### src/rtl/cmd_rx_pkg.sv
// Shared constants and types for the RS422 command receive controller.
//   HDR0/HDR1   : frame sync bytes
//   state_t     : one-hot receive FSM encoding
//   ERR_*       : frame rejection cause codes reported on err_code
//   len_valid   : payload length acceptance test
package cmd_rx_pkg;

    localparam int unsigned BYTE_W = 8;
    localparam int unsigned ST_W   = 6;
    localparam int unsigned ERR_W  = 2;

    localparam logic [BYTE_W-1:0] HDR0 = 8'hEB;
    localparam logic [BYTE_W-1:0] HDR1 = 8'h90;

    typedef enum logic [ST_W-1:0] {
        ST_IDLE  = 6'b000001,
        ST_HDR2  = 6'b000010,
        ST_LEN   = 6'b000100,
        ST_DATA  = 6'b001000,
        ST_CKSUM = 6'b010000,
        ST_PUSH  = 6'b100000
    } state_t;

    localparam logic [ERR_W-1:0] ERR_HDR   = 2'd0;
    localparam logic [ERR_W-1:0] ERR_LEN   = 2'd1;
    localparam logic [ERR_W-1:0] ERR_CKSUM = 2'd2;
    localparam logic [ERR_W-1:0] ERR_TMO   = 2'd3;

    // Non-zero and no larger than the payload buffer.
    function automatic logic len_valid(input logic [BYTE_W-1:0] len,
                                       input logic [BYTE_W-1:0] max_len);
        return (len != 8'd0) && (len <= max_len);
    endfunction

endpackage

### src/rtl/cmd_rx_gap_timer.sv
// Inter-byte gap timer for the receive FSM.
//   clk, rst : clock, synchronous active-high reset
//   clr      : restart the count (byte strobe or FSM idle)
//   run      : count enable (FSM inside a frame, before PUSH)
//   timeout  : high once the count has been running GAP_CYC cycles since clr
module cmd_rx_gap_timer
    import cmd_rx_pkg::*;
#(
    parameter int unsigned GAP_CYC = 50000,
    parameter int unsigned WIDTH   = $clog2(GAP_CYC + 1)
) (
    input  logic clk,
    input  logic rst,
    input  logic clr,
    input  logic run,
    output logic timeout
);

    // Decoding one short of GAP_CYC lets the FSM register frame_err on the
    // GAP_CYC-th edge after the last byte.
    localparam logic [WIDTH-1:0] LAST = WIDTH'(GAP_CYC - 1);

    logic [WIDTH-1:0] cnt;

    // Saturating counter; the FSM leaves the counting states on timeout.
    always_ff @(posedge clk) begin
        if (rst) begin
            cnt <= '0;
        end else if (clr) begin
            cnt <= '0;
        end else if (run && (cnt != LAST)) begin
            cnt <= cnt + WIDTH'(1);
        end
    end

    assign timeout = run && (cnt == LAST);

endmodule

### src/rtl/cmd_rx_ctrl.sv
// Receive-side command controller for the RS422 command link.
// Parses [EB 90 LEN PAYLOAD CKSUM] frames from the UART RX core, buffers the
// payload and forwards it to the command FIFO only once the checksum matches.
//   clk, rst        : clock, synchronous active-high reset
//   ENABLE          : receive enable, honoured only when idle
//   rx_done/rx_data : received byte strobe and data
//   full            : downstream FIFO full
//   wen/wdata       : FIFO write strobe and data
//   frame_ok        : pulse, cycle after the last payload byte is written
//   frame_err       : pulse on frame rejection, cause held on err_code
//   overrun         : pulse when a byte arrives while draining the buffer
//   busy            : high whenever a frame is in progress
module cmd_rx_ctrl
    import cmd_rx_pkg::*;
#(
    parameter int unsigned MAX_LEN = 32,
    parameter int unsigned GAP_CYC = 50000
) (
    input  logic              clk,
    input  logic              rst,
    input  logic              ENABLE,
    input  logic              rx_done,
    input  logic [BYTE_W-1:0] rx_data,
    input  logic              full,
    output logic              wen,
    output logic [BYTE_W-1:0] wdata,
    output logic              frame_ok,
    output logic              frame_err,
    output logic [ERR_W-1:0]  err_code,
    output logic              overrun,
    output logic              busy
);

    localparam int unsigned       IDX_W     = (MAX_LEN > 1) ? $clog2(MAX_LEN) : 1;
    localparam logic [BYTE_W-1:0] MAX_LEN_B = BYTE_W'(MAX_LEN);

    state_t            state;
    logic [IDX_W-1:0]  idx;
    logic [BYTE_W-1:0] len_last;
    logic [BYTE_W-1:0] sum;
    logic              ok_pend;
    logic [BYTE_W-1:0] pay_q [MAX_LEN];

    logic              gap_clr_c;
    logic              gap_run_c;
    logic              gap_tmo_c;
    logic              buf_we_c;
    logic              idx_last_c;
    logic              rej_c;
    logic [ERR_W-1:0]  rej_code_c;

    assign gap_clr_c  = rx_done || (state == ST_IDLE);
    assign gap_run_c  = state inside {ST_HDR2, ST_LEN, ST_DATA, ST_CKSUM};
    assign buf_we_c   = (state == ST_DATA) && rx_done;
    assign idx_last_c = (BYTE_W'(idx) == len_last);

    cmd_rx_gap_timer #(
        .GAP_CYC (GAP_CYC),
        .WIDTH   ($clog2(GAP_CYC + 1))
    ) u_gap_timer (
        .clk     (clk),
        .rst     (rst),
        .clr     (gap_clr_c),
        .run     (gap_run_c),
        .timeout (gap_tmo_c)
    );

    // Frame rejection decode; a byte arriving on the timeout cycle wins.
    always_comb begin
        rej_c      = 1'b0;
        rej_code_c = ERR_HDR;
        if (rx_done) begin
            case (state)
                ST_HDR2: begin
                    if ((rx_data != HDR1) && (rx_data != HDR0)) begin
                        rej_c      = 1'b1;
                        rej_code_c = ERR_HDR;
                    end
                end
                ST_LEN: begin
                    if (!len_valid(rx_data, MAX_LEN_B)) begin
                        rej_c      = 1'b1;
                        rej_code_c = ERR_LEN;
                    end
                end
                ST_CKSUM: begin
                    if (rx_data != sum) begin
                        rej_c      = 1'b1;
                        rej_code_c = ERR_CKSUM;
                    end
                end
                default: ;
            endcase
        end else if (gap_tmo_c) begin
            rej_c      = 1'b1;
            rej_code_c = ERR_TMO;
        end
    end

    // Payload buffer: written while collecting, read while draining.
    always_ff @(posedge clk) begin
        if (buf_we_c) begin
            pay_q[idx] <= rx_data;
        end
    end

    // Receive FSM with registered outputs.
    always_ff @(posedge clk) begin
        if (rst) begin
            state     <= ST_IDLE;
            idx       <= '0;
            len_last  <= '0;
            sum       <= '0;
            ok_pend   <= 1'b0;
            wen       <= 1'b0;
            wdata     <= '0;
            frame_ok  <= 1'b0;
            frame_err <= 1'b0;
            err_code  <= ERR_HDR;
            overrun   <= 1'b0;
            busy      <= 1'b0;
        end else begin
            wen       <= 1'b0;
            frame_err <= 1'b0;
            overrun   <= 1'b0;
            frame_ok  <= ok_pend;
            ok_pend   <= 1'b0;
            if (rej_c) begin
                state     <= ST_IDLE;
                busy      <= 1'b0;
                frame_err <= 1'b1;
                err_code  <= rej_code_c;
            end else begin
                case (state)
                    ST_IDLE: begin
                        if (rx_done && ENABLE && (rx_data == HDR0)) begin
                            state <= ST_HDR2;
                            busy  <= 1'b1;
                        end
                    end
                    // A repeated HDR0 keeps us here; bad bytes are rejected above.
                    ST_HDR2: begin
                        if (rx_done && (rx_data == HDR1)) begin
                            state <= ST_LEN;
                        end
                    end
                    ST_LEN: begin
                        if (rx_done) begin
                            len_last <= rx_data - 8'd1;
                            sum      <= '0;
                            idx      <= '0;
                            state    <= ST_DATA;
                        end
                    end
                    ST_DATA: begin
                        if (rx_done) begin
                            sum <= sum + rx_data;
                            idx <= idx + IDX_W'(1);
                            if (idx_last_c) begin
                                state <= ST_CKSUM;
                            end
                        end
                    end
                    ST_CKSUM: begin
                        if (rx_done) begin
                            idx   <= '0;
                            state <= ST_PUSH;
                        end
                    end
                    // Drain to FIFO; stalls on full, bytes arriving now are lost.
                    ST_PUSH: begin
                        overrun <= rx_done;
                        if (!full) begin
                            wen   <= 1'b1;
                            wdata <= pay_q[idx];
                            idx   <= idx + IDX_W'(1);
                            if (idx_last_c) begin
                                state   <= ST_IDLE;
                                busy    <= 1'b0;
                                ok_pend <= 1'b1;
                            end
                        end
                    end
                    default: begin
                        state <= ST_IDLE;
                        busy  <= 1'b0;
                    end
                endcase
            end
        end
    end

endmodule

### config.mk
export PLATFORM = ihp-sg13g2
export DESIGN_NAME = cmd_rx_ctrl
export DESIGN_NICKNAME = d
export VERILOG_FILES = /design/src/rtl/cmd_rx_pkg.sv /design/src/rtl/cmd_rx_gap_timer.sv /design/src/rtl/cmd_rx_ctrl.sv
export SDC_FILE = /design/constraint.sdc
export NUM_CORES = 1
export LEC_CHECK = 0
export BUFFER_PORTS_ARGS = -buffer_cell sg13g2_buf_2
export CORE_MARGIN = 22
export CORE_UTILIZATION = 27
export CTS_CLUSTER_SIZE = 7
export DETAILED_ROUTE_END_ITERATION = 16
export PLACE_DENSITY_LB_ADDON = 0.05
export SYNTH_ARGS = -nofsm -noshare
export SYNTH_HDL_FRONTEND = slang
export SYNTH_SLANG_ARGS = --single-unit
### constraint.sdc
create_clock -name clk -period 1.8 [get_ports clk]
set_clock_uncertainty 0.15 [all_clocks]
set_input_delay 0.36 -clock clk [delete_from_list [all_inputs] [get_ports clk]]
set_output_delay 0.36 -clock clk [all_outputs]
set_load 0.02 [all_outputs]
==> impl_results.md, run 1 <==
* Tcrit/Tclk final at 96.07%
* Synth Warn # at 1
* CP required at 1.81 ns
* Inst Count DP at 1694
* Clk sinks at 315
* Starting density of the core at 27.30%
* Final hold viol count at 0
* Tot GR Track Use at 6.162%
* Cts hold-fix bufs at 0
* Port bufs at 27
* # Taps at 0
* Min Hold Slack at 0.1080 ns
* Final Wtd Congestion at 0.4605
* Fraction of layout cells with a size suffix above 1 at 11.36%
* Synth Register Bits at 315
* Synth area leaders: dfrbpq_1, mux2_1, mux4_1
* Max-fanout violation count at 0
* Most numerous cell in the Yosys netlist: dfrbpq_1
* Core outline area at 101800 um^2
* Area leader, netlist: dfrbpq_1
* Setup Crit Path Kind: reg -> reg
* Seq pwr share at 56.2%
* Tightest Pin Transition at 0.3535 ns
* Antenna diodes at 0
* Worst Path Arrival at 1.74 ns
* Outcome: finished clean
* CTS tree: built
* Syn Area/Cell at 22.47 um^2
* Reg clk slew, reported paths at 0.02 ns
* NetSw at 2.696 mW
* HPWL after DPL at 46.97 mm
* Htree depth at 3
* Cell-internal power at 14.30 mW
* Worst-Skew Late Latency at 0.28 ns
* WL/cell at 35.23 um
* Boundary Pins at 28
* Sequential fraction of the synthesis area at 55.51%
* Leakage Power at 4394 nW
* Via-to-Cell Ratio at 5.742
* DRC viols at 0
* Sw frac at 15.86%
* Total power at 17.00 mW
* Yosys top cell area share at 55.51%
* Die height at 364.9 um
* Maximum Capacitance Violations at 0
* Top_reg_cell synth: dfrbpq_1
* Via count at 10111
* Endpoints failing setup at 0
* Power per cell area at 491.0 nW/um^2
* Power share of the clock group at 40.7%
* Clock root cell: buf_16
* Synth cell types at 34
* Peak VDD IR at 5.092 mV
* Die footprint at 133100 um^2
* RSZ-0062 raised after global routing: yes
* DRT Wirelength at 62.04 mm
* Final antenna-violating net count at 0
* Max Clk Rate at 578.3 MHz
* Slew HR at 85.90%
* Largest net degree at the start of global routing at 9
* First drt pass iteration count at 4
* Initial antenna violation count at 0
* CTS Buf Count at 54
* Startpoint types: flip-flop
* Nets at 1773
* Die width at 364.9 um
* Gr ovfl total at 0
* Non-Filler Instances at 1761
* Setup WS post-layout at 0.07071 ns
* First-pass GRT wire length at 89.86 mm
* Setup crit end kind: flip-flop
* Crit Path Max Fanout at 6
* Iteration-0 DRC Markers at 365
* Placement Setup Slack at -0.1538 ns
* Mapped Cells at 1237
* Synth-to-layout area growth at 24.56%
* Worst min path class: reg -> reg
* Fin. max-slew vios at 0
* Number of global-route vias before repair at 11272
* Post-synthesis cell area at 27800 um^2
* TNS Setup at 0 ns
* Longest Clk Path Bufs at 3
* Post-synth top cells: dfrbpq_1, mux2_1, nand2_1, buf_1, o21ai_1
* Logic pwr share at 3.2%
* # rows at 84
* Minimum clock period at 1.729 ns
==> worst max-delay path, cell delays in order (launching register included) <==
cell	delay, ns
dfrbpq_2	0.19
or2_1	0.13
nor4_2	0.16
buf_2	0.13
nand2_2	0.12
nor3_2	0.14
buf_2	0.12
nand3_1	0.17
buf_4	0.16
mux2_1	0.13
==> cell usage in the layout, fill, tap and decap left out, types with 7 or more instances in the layout <==
master	count
a21oi_1	41
a221oi_1	18
a22oi_1	7
and2_1	17
buf_1	157
buf_16	57
buf_2	67
buf_4	18
buf_8	39
dfrbpq_1	312
inv_1	28
mux2_1	220
mux4_1	71
nand2_1	90
nand2b_1	20
nand3_1	16
nand4_1	14
nor2_1	59
nor2b_1	14
nor3_1	14
nor4_1	8
o21ai_1	73
or2_1	13
tiehi	315
xnor2_1	14
xor2_1	15
==> state kept, by name (all words and copies together), names as in the netlist <==
| name | cells |
|---|---|
| err_code | 2 |
| wen | 1 |
| overrun | 1 |
| wdata | 8 |
| frame_ok | 1 |
| frame_err | 1 |
| ok_pend | 1 |
| sum | 8 |
| u_gap_timer.cnt | 16 |
| state | 6 |
| len_last | 8 |
| busy | 1 |
| pay_q | 256 |
| idx | 5 |
==> power groups by stage <==
stage | Clock (mW) | Sequential (mW) | Combinational, mW
floorplan | 0 | 9.61 | 0.337
global placement | 0 | 9.62 | 0.534
detailed placement | 0 | 9.62 | 0.530
CTS | 7.05 | 9.54 | 0.532
global route | 7.33 | 9.55 | 0.610
finish | 6.91 | 9.55 | 0.536
==> cell families after synthesis <==
group	share of synthesized area (%)
and+or+nand+nor	9.301
xor gates and xnor gates	1.514
buffers and inverters	4.269
AOI/OAI and AO/OA	5.286
muxes	24.09
DFF	55.51
other	0.02611
==> metrics by stage <==
stage,utilization [%],area (um^2)
2_1_floorplan,-,30080
3_3_place_gp,31.25,31820
3_5_place_dp,31.25,31820
4_1_cts,33.80,34410
5_1_grt,34.01,34630
6_report,34.01,34630
==> layer usage <==
metal / vias up / global-route usage [%] / wire length [um]
Metal2: 4603 / 13.82 / 31660
Metal3: 40 / 11.06 / 30020
Metal5: - / 0 / 55
Metal4: 2 / 0 / 308
Metal1: 5466 / - / -
==> final cells by class <==
class	instances	area, um^2
clock buffers	57	2586
fillers	6445	67180
inverters	28	152.4
multi-input cells	765	11240
flip-flops and latches	315	15440
tie cells	315	2286
repair buffers	281	2928
==> timing repair <==
action / CTS / global route
setup buffers: 0 / 10
pin swaps: 1 / 4
endpoints found under the setup margin: 23 / 235
gates resized for setup: 1 / 31
endpoints found under the hold margin: 0 / 0
==> path summary, 6_finish.rpt <==
| kind | startpoint | end | slack [ns] | depth (start not counted) |
|---|---|---|---|---|
| worst min-delay path | ok_pend$_SDFF_PP0_ | frame_ok$_SDFF_PP0_ | 0.11 | 1 |
| worst max register to register | state[0]$_SDFFE_PP1P_ | pay_q[30][3]$_DFFE_PP_ | 0.07 | 9 |
| worst max-delay path | state[0]$_SDFFE_PP1P_ | pay_q[30][3]$_DFFE_PP_ | 0.07 | 9 |
| worst min register to register | ok_pend$_SDFF_PP0_ | frame_ok$_SDFF_PP0_ | 0.11 | 1 |
No activity file was read; power rests on OpenSTA's default activity.
==> run 2: changes to the inputs <==
clock period = 2 ns   (was 1.8 ns; I/O delays follow)
==> run 2 against run 1 <==
- sequential power decreased by 10%
- die area unchanged
- largest power group unchanged
- first-iteration DRC count decreased by 8.5%
- wire length decreased by 0.40%
- via count decreased by 0.99%
- register-to-register slack improved by 0.08 ns
==> impl_results.md, run 2 (synthesis results as in run 1) <==
* Outcome: finished clean
* Tightest Pin Transition at 0.3544 ns (+0.0008414 ns)
* Maximum Capacitance Violations at 0 (unchanged)
* Setup WS post-layout at 0.1554 ns (+0.08473 ns)
* Clock root cell: buf_16
* Largest net degree at the start of global routing at 9 (unchanged)
* Beginning of the worst hold path: ok_pend$_SDFF_PP0_
* Iteration-0 DRC Markers at 334 (-8.5%)
* Htree depth at 3 (unchanged)
* DR WL Metal3 at 30.16 mm (+0.49%)
* Leakage Power at 4437 nW (+0.98%)
* Longest Clk Path Bufs at 3 (unchanged)
* Starting density of the core at 27.30% (unchanged)
* First-pass GRT wire length at 89.24 mm (-0.69%)
* Die width at 364.9 um (unchanged)
* Die footprint at 133100 um^2 (unchanged)
* Min Hold Slack at 0.1056 ns (-0.002443 ns)
* Peak VDD IR at 5.929 mV (+16%)
* Wl on Metal2 at 31.10 mm (-1.7%)
* Placement Setup Slack at -0.04760 ns (+0.1062 ns)
* Boundary Pins at 28 (unchanged)
* Reg clk slew, reported paths at 0.02 ns (about the same)
* Max-fanout violation count at 0 (unchanged)
* Gr ovfl total at 0 (unchanged)
* Largest registers: pay_q: 256 flops, u_gap_timer.cnt: 16 flops
* Die height at 364.9 um (unchanged)
* Endpoints failing setup at 0 (unchanged)
* DRC viols at 0 (unchanged)
* CTS Buf Count at 54 (unchanged)
* Nets at 1719 (-3.0%)
* Worst Path Arrival at 1.86 ns (+0.12 ns)
* Max Clk Rate at 542.1 MHz (-6.2%)
* Worst min path class: reg -> reg
* Post-layout util at 33.07% (-0.94 points)
* Crit Path Max Fanout at 8 (+2)
* Final hold viol count at 0 (unchanged)
* Setup crit end kind: flip-flop
* Via-to-Cell Ratio at 5.865 (+2.1%)
* Inst Count DP at 1649 (-2.7%)
* Minimum clock period at 1.845 ns (+0.1153 ns)
* Total power at 15.29 mW (-10%)
* Power per cell area at 454.1 nW/um^2 (-7.5%)
* Initial antenna violation count at 0 (unchanged)
* Top Metal Used: Metal4
* # fillers at 6477 (+0.50%)
* Fin area at 33670 um^2 (-2.8%)
* Startpoint types: flip-flop
* Origin of the worst setup path: state[2]$_SDFFE_PP0P_
* Cell Chain, Critical Path: nand2b_1 > nor4_2 > buf_1 > nand2_2 > nor3_2 > buf_1 > nand2_1 > buf_2 > mux2_1
* Max incr delay on CP at 0.24 ns (+0.05 ns)
* Final Wtd Congestion at 0.4579 (-0.56%)
* CP required at 2.01 ns (+0.20 ns)
* First drt pass iteration count at 5 (+1)
* DP Area at 31060 um^2 (-2.4%)
* # rows at 84 (unchanged)
* Slew HR at 85.87% (about the same)
* # Taps at 0 (unchanged)
* Crit-path leading delay family: simple AND/OR/NAND/NOR gates
* RSZ-0062 raised after global routing: no
* Worst r2r src: state[2]$_SDFFE_PP0P_
* Crit-path slowest cell: dfrbpq_1
* Seq. cell area at 15430 um^2 (about the same)
* Most Frequent Cell on Critical Path: buf_1
* DRT Wirelength at 61.79 mm (-0.40%)
* Antenna diodes at 0 (unchanged)
* Multi-input gate area at 11180 um^2 (-0.48%)
* Tcrit/Tclk final at 92.23% (-3.8 points)
* Core outline area at 101800 um^2 (unchanged)
* Max reg flops at 256 (unchanged)
* Worst-Skew Late Latency at 0.29 ns (about the same)
* Biggest register: pay_q
* TNS Setup at 0 ns (unchanged)
* Final antenna-violating net count at 0 (unchanged)
* Synth-to-layout area growth at 21.11%
* Crit path buffers/inverters at 3 (unchanged)
* Setup Crit Path Kind: reg -> reg
* Port bufs at 27 (unchanged)
* CTS tree: built
* Tot GR Track Use at 6.118% (-0.043 points)
* Wire length on Metal4 at 524 um (+70%)
* Non-Filler Instances at 1707 (-3.1%)
* Number of global-route vias before repair at 10964 (-2.7%)
* Fin. max-slew vios at 0 (unchanged)
* Via count at 10011 (-0.99%)
* Most frequent cells in the layout: dfrbpq_1, tiehi, mux2_1
* Fraction of layout cells with a size suffix above 1 at 9.549% (-1.8 points)
* HPWL after DPL at 46.45 mm (-1.1%)
* Clk sinks at 315 (unchanged)
* WL/cell at 36.20 um (+2.8%)
-- run 2: cell count changes in the layout (fill, tap and decap cells not counted), moves of 4 or more --
cell and delta:
buf_2 +8, nand2_2 -4, nand2_1 +4, buf_1 -30
buf_8 -32
-- run 2: timing repair --
action	CTS	global route
setup endpoints to repair	2	36
setup buffers	0	1
gates resized for setup	1	2
hold endpoints to repair	0	0
hold buffers	0	0
cloned	0	0
-- run 2: worst register-to-register path: stages, from the launching register on --
cell,delay [ns]
dfrbpq_1,0.24
nand2b_1,0.12
nor4_2,0.15
buf_1,0.15
nand2_2,0.13
nor3_2,0.16
buf_1,0.13
nand2_1,0.13
buf_2,0.19
mux2_1,0.17
-- run 2: layout make-up --
type / instances / area share, %
clock buffers: 57 / 7.680
repair buffers: 227 / 6.025
multi-input cells: 765 / 33.21
inverters: 28 / 0.4527
tie cells: 315 / 6.791
flip-flops and latches: 315 / 45.84
-- run 2: final timing paths --
check / slack (ns) / to / cells after the start
worst max-delay path: 0.16 / pay_q[18][1]$_DFFE_PP_ / 9
worst min-delay path: 0.11 / frame_ok$_SDFF_PP0_ / 1
worst max register to register: 0.16 / pay_q[18][1]$_DFFE_PP_ / 9
worst min register to register: 0.11 / frame_ok$_SDFF_PP0_ / 1
-- run 2: metal layers --
metal	up-vias	global-route usage [%]
Metal1	5352	-
Metal2	4609	13.81
Metal3	50	10.91
Metal4	0	0
Metal5	-	0
-- run 2: report_power, final --
group / internal, mW / total (mW) / switching [mW]
clock: 4.14 / 6.24 / 2.10
combinational: 0.135 / 0.452 / 0.317
sequential: 8.57 / 8.59 / 0.0216
==> run 3: changes to the inputs <==
SETUP_SLACK_MARGIN = 0.4   (was not set)
==> run 3 against run 2 <==
- clock-buffer cell count is the same
- die area unchanged
- critical path depth is 1 higher
==> impl_results.md, run 3 (synthesis results as in run 1) <==
* Number of global-route vias before repair at 11124 (+1.5%)
* Htree depth at 3 (unchanged)
* Largest net degree at the start of global routing at 9 (unchanged)
* Starting density of the core at 27.30% (unchanged)
* Longest Clk Path Bufs at 3 (unchanged)
* Worst min path class: reg -> reg
* Via count at 10250 (+2.4%)
* Max Clk Rate at 611.0 MHz (+13%)
* Initial antenna violation count at 0 (unchanged)
* Biggest register: pay_q
* # fillers at 6346 (-2.0%)
* Startpoint types: flip-flop
* Peak VDD IR at 5.930 mV (about the same)
* Port bufs at 27 (unchanged)
* Reg-to-reg setup timing slack at 0.36 ns (+0.21 ns)
* Cell Chain, Critical Path: buf_1 > nor4_1 > and2_2 > o21ai_1 > nand2_2 > nand4_1 > buf_2 > buf_1 > a21oi_1 > nor2_1
* Reg clk slew, reported paths at 0.03 ns (about the same)
* Max-fanout violation count at 0 (unchanged)
* WHS Endpoint: len_last[7]$_SDFFE_PP0P_
* Core outline area at 101800 um^2 (unchanged)
* Most frequent cells in the layout: tiehi, dfrbpq_1, mux2_1
* # Taps at 0 (unchanged)
* Final antenna-violating net count at 0 (unchanged)
* HPWL after DPL at 46.12 mm (-0.71%)
* Most Frequent Cell on Critical Path: buf_1
* Total power at 15.35 mW (+0.42%)
* First-pass GRT wire length at 90.94 mm (+1.9%)
* Fraction of layout cells with a size suffix above 1 at 18.19% (+8.6 points)
* # rows at 84 (unchanged)
* CTS Buf Count at 54 (unchanged)
* Setup Crit Path Kind: reg -> reg
* Commonest non-fill, non-tap cell in the layout: tiehi
* Crit Path Max Fanout at 5 (-3)
* WL/cell at 35.72 um (-1.3%)
* Final hold viol count at 0 (unchanged)
* Synth-to-layout area growth at 29.03%
* Slew HR at 84.14% (-1.7 points)
* Tcrit/Tclk final at 81.83% (-10 points)
* CP required at 2.02 ns (about the same)
* Beginning of the worst hold path: len_last[7]$_SDFFE_PP0P_
* CTS tree: built
* Nets at 1777 (+3.4%)
* Die footprint at 133100 um^2 (unchanged)
* Tot GR Track Use at 6.212% (+0.094 points)
* Final Wtd Congestion at 0.4608 (+0.63%)
* Via-to-Cell Ratio at 5.807 (-0.98%)
* Tightest Pin Transition at 0.3978 ns (+0.04342 ns)
* Reg2Reg Depth at 10 (+1)
* Maximum Capacitance Violations at 0 (unchanged)
* Min Hold Slack at 0.1231 ns (+0.01748 ns)
* Max reg flops at 256 (unchanged)
* Endpoints failing setup at 0 (unchanged)
* Boundary Pins at 28 (unchanged)
* Worst-Skew Late Latency at 0.28 ns (about the same)
* Clock root cell: buf_16
* Worst Path Arrival at 1.65 ns (-0.21 ns)
* Clk sinks at 315 (unchanged)
* Setup crit end kind: flip-flop
* First drt pass iteration count at 4 (-1)
* DRT Wirelength at 63.05 mm (+2.0%)
* Outcome: finished clean
* Leakage Power at 4353 nW (-1.9%)
* Antenna diodes at 0 (unchanged)
* Crit-path slowest cell: nor4_1
* Power per cell area at 428.0 nW/um^2 (-5.7%)
* Die height at 364.9 um (unchanged)
* DP Area at 31040 um^2 (about the same)
* Worst r2r src: state[1]$_SDFFE_PP0P_
* Multi-input gate area at 11540 um^2 (+3.2%)
* Max incr delay on CP at 0.24 ns (about the same)
* RSZ-0062 raised after global routing: yes
* Fin area at 35870 um^2 (+6.5%)
* Fin. max-slew vios at 0 (unchanged)
* TNS Setup at 0 ns (unchanged)
* Iteration-0 DRC Markers at 386 (+16%)
* Minimum clock period at 1.637 ns (-0.2080 ns)
* DRC viols at 0 (unchanged)
* Die width at 364.9 um (unchanged)
* FF-to-FF End: idx[0]$_SDFFE_PP0P_
* Largest registers: pay_q: 256 flops, u_gap_timer.cnt: 16 flops
* Hold path cells at 1 (unchanged)
* Gr ovfl total at 0 (unchanged)
* Seq. cell area at 15450 um^2 (+0.13%)
run 3: cell types whose count changed in the layout (fill, tap and decap cells not counted), sizes merged:
cell / previous run / this run
buf: 284 / 342
run 3: area by class of cell:
| type | count | area share [%] |
|---|---|---|
| Sequential cell | 315 | 43.08 |
| Multi-Input combinational cell | 765 | 32.18 |
| Timing Repair Buffer | 285 | 10.71 |
| Clock buffer | 57 | 7.209 |
| Tie cell | 315 | 6.374 |
| Inverter | 28 | 0.4452 |
run 3: worst max-delay path by stage:
stage / from / end / slack [ns] / cells past startpoint
floorplan: state[2]$_SDFFE_PP0P_ / u_gap_timer.cnt[15]$_SDFFE_PP0P_ / 0.26 / 9
global placement: rx_data[1] / sum[6]$_SDFFE_PP0P_ / 0.03 / 10
detailed placement: rx_data[1] / len_last[6]$_SDFFE_PP0P_ / 0.0007 / 8
CTS: state[2]$_SDFFE_PP0P_ / u_gap_timer.cnt[15]$_SDFFE_PP0P_ / 0.35 / 8
global route: state[2]$_SDFFE_PP0P_ / u_gap_timer.cnt[15]$_SDFFE_PP0P_ / 0.24 / 8
finish: state[1]$_SDFFE_PP0P_ / idx[0]$_SDFFE_PP0P_ / 0.36 / 10
run 3: per-layer routing:
layer | global-route usage, % | vias up | wire, um
Metal5 | 0 | - | 0
Metal4 | 0.01918 | 0 | 444
Metal3 | 11.28 | 74 | 30900
Metal2 | 13.75 | 4707 | 31710
Metal1 | - | 5469 | -
run 3: report_power, final:
part	switching, mW	total, mW	internal, mW
registers	0.0140	8.59	8.58
logic	0.351	0.524	0.172
clock network	2.10	6.24	4.14
total	2.46	15.4	12.9
run 3: through the flow:
step	utilization [%]	instances	setup slack, ns
floorplan	-	1551	0.2565
global placement	30.49	1635	0.02879
detailed placement	30.49	1635	0.0006675
CTS	34.04	1718	0.3497
global route	35.23	1765	0.2399
finish	35.23	1765	0.3635
run 3: critical path, delay by kind of cell, from the launching register on:
family / cells / cell delay, ns
simple gates: 5 / 0.69
compound gates: 2 / 0.16
buf+inv: 3 / 0.32
flops: 1 / 0.20
run 3: repair_timing:
item | CTS | global route
resized for setup | 135 | 120
setup buffers | 26 | 47
endpoints found under the setup margin | 301 | 300
hold buffers | 0 | 0
pin swaps | 23 | 31
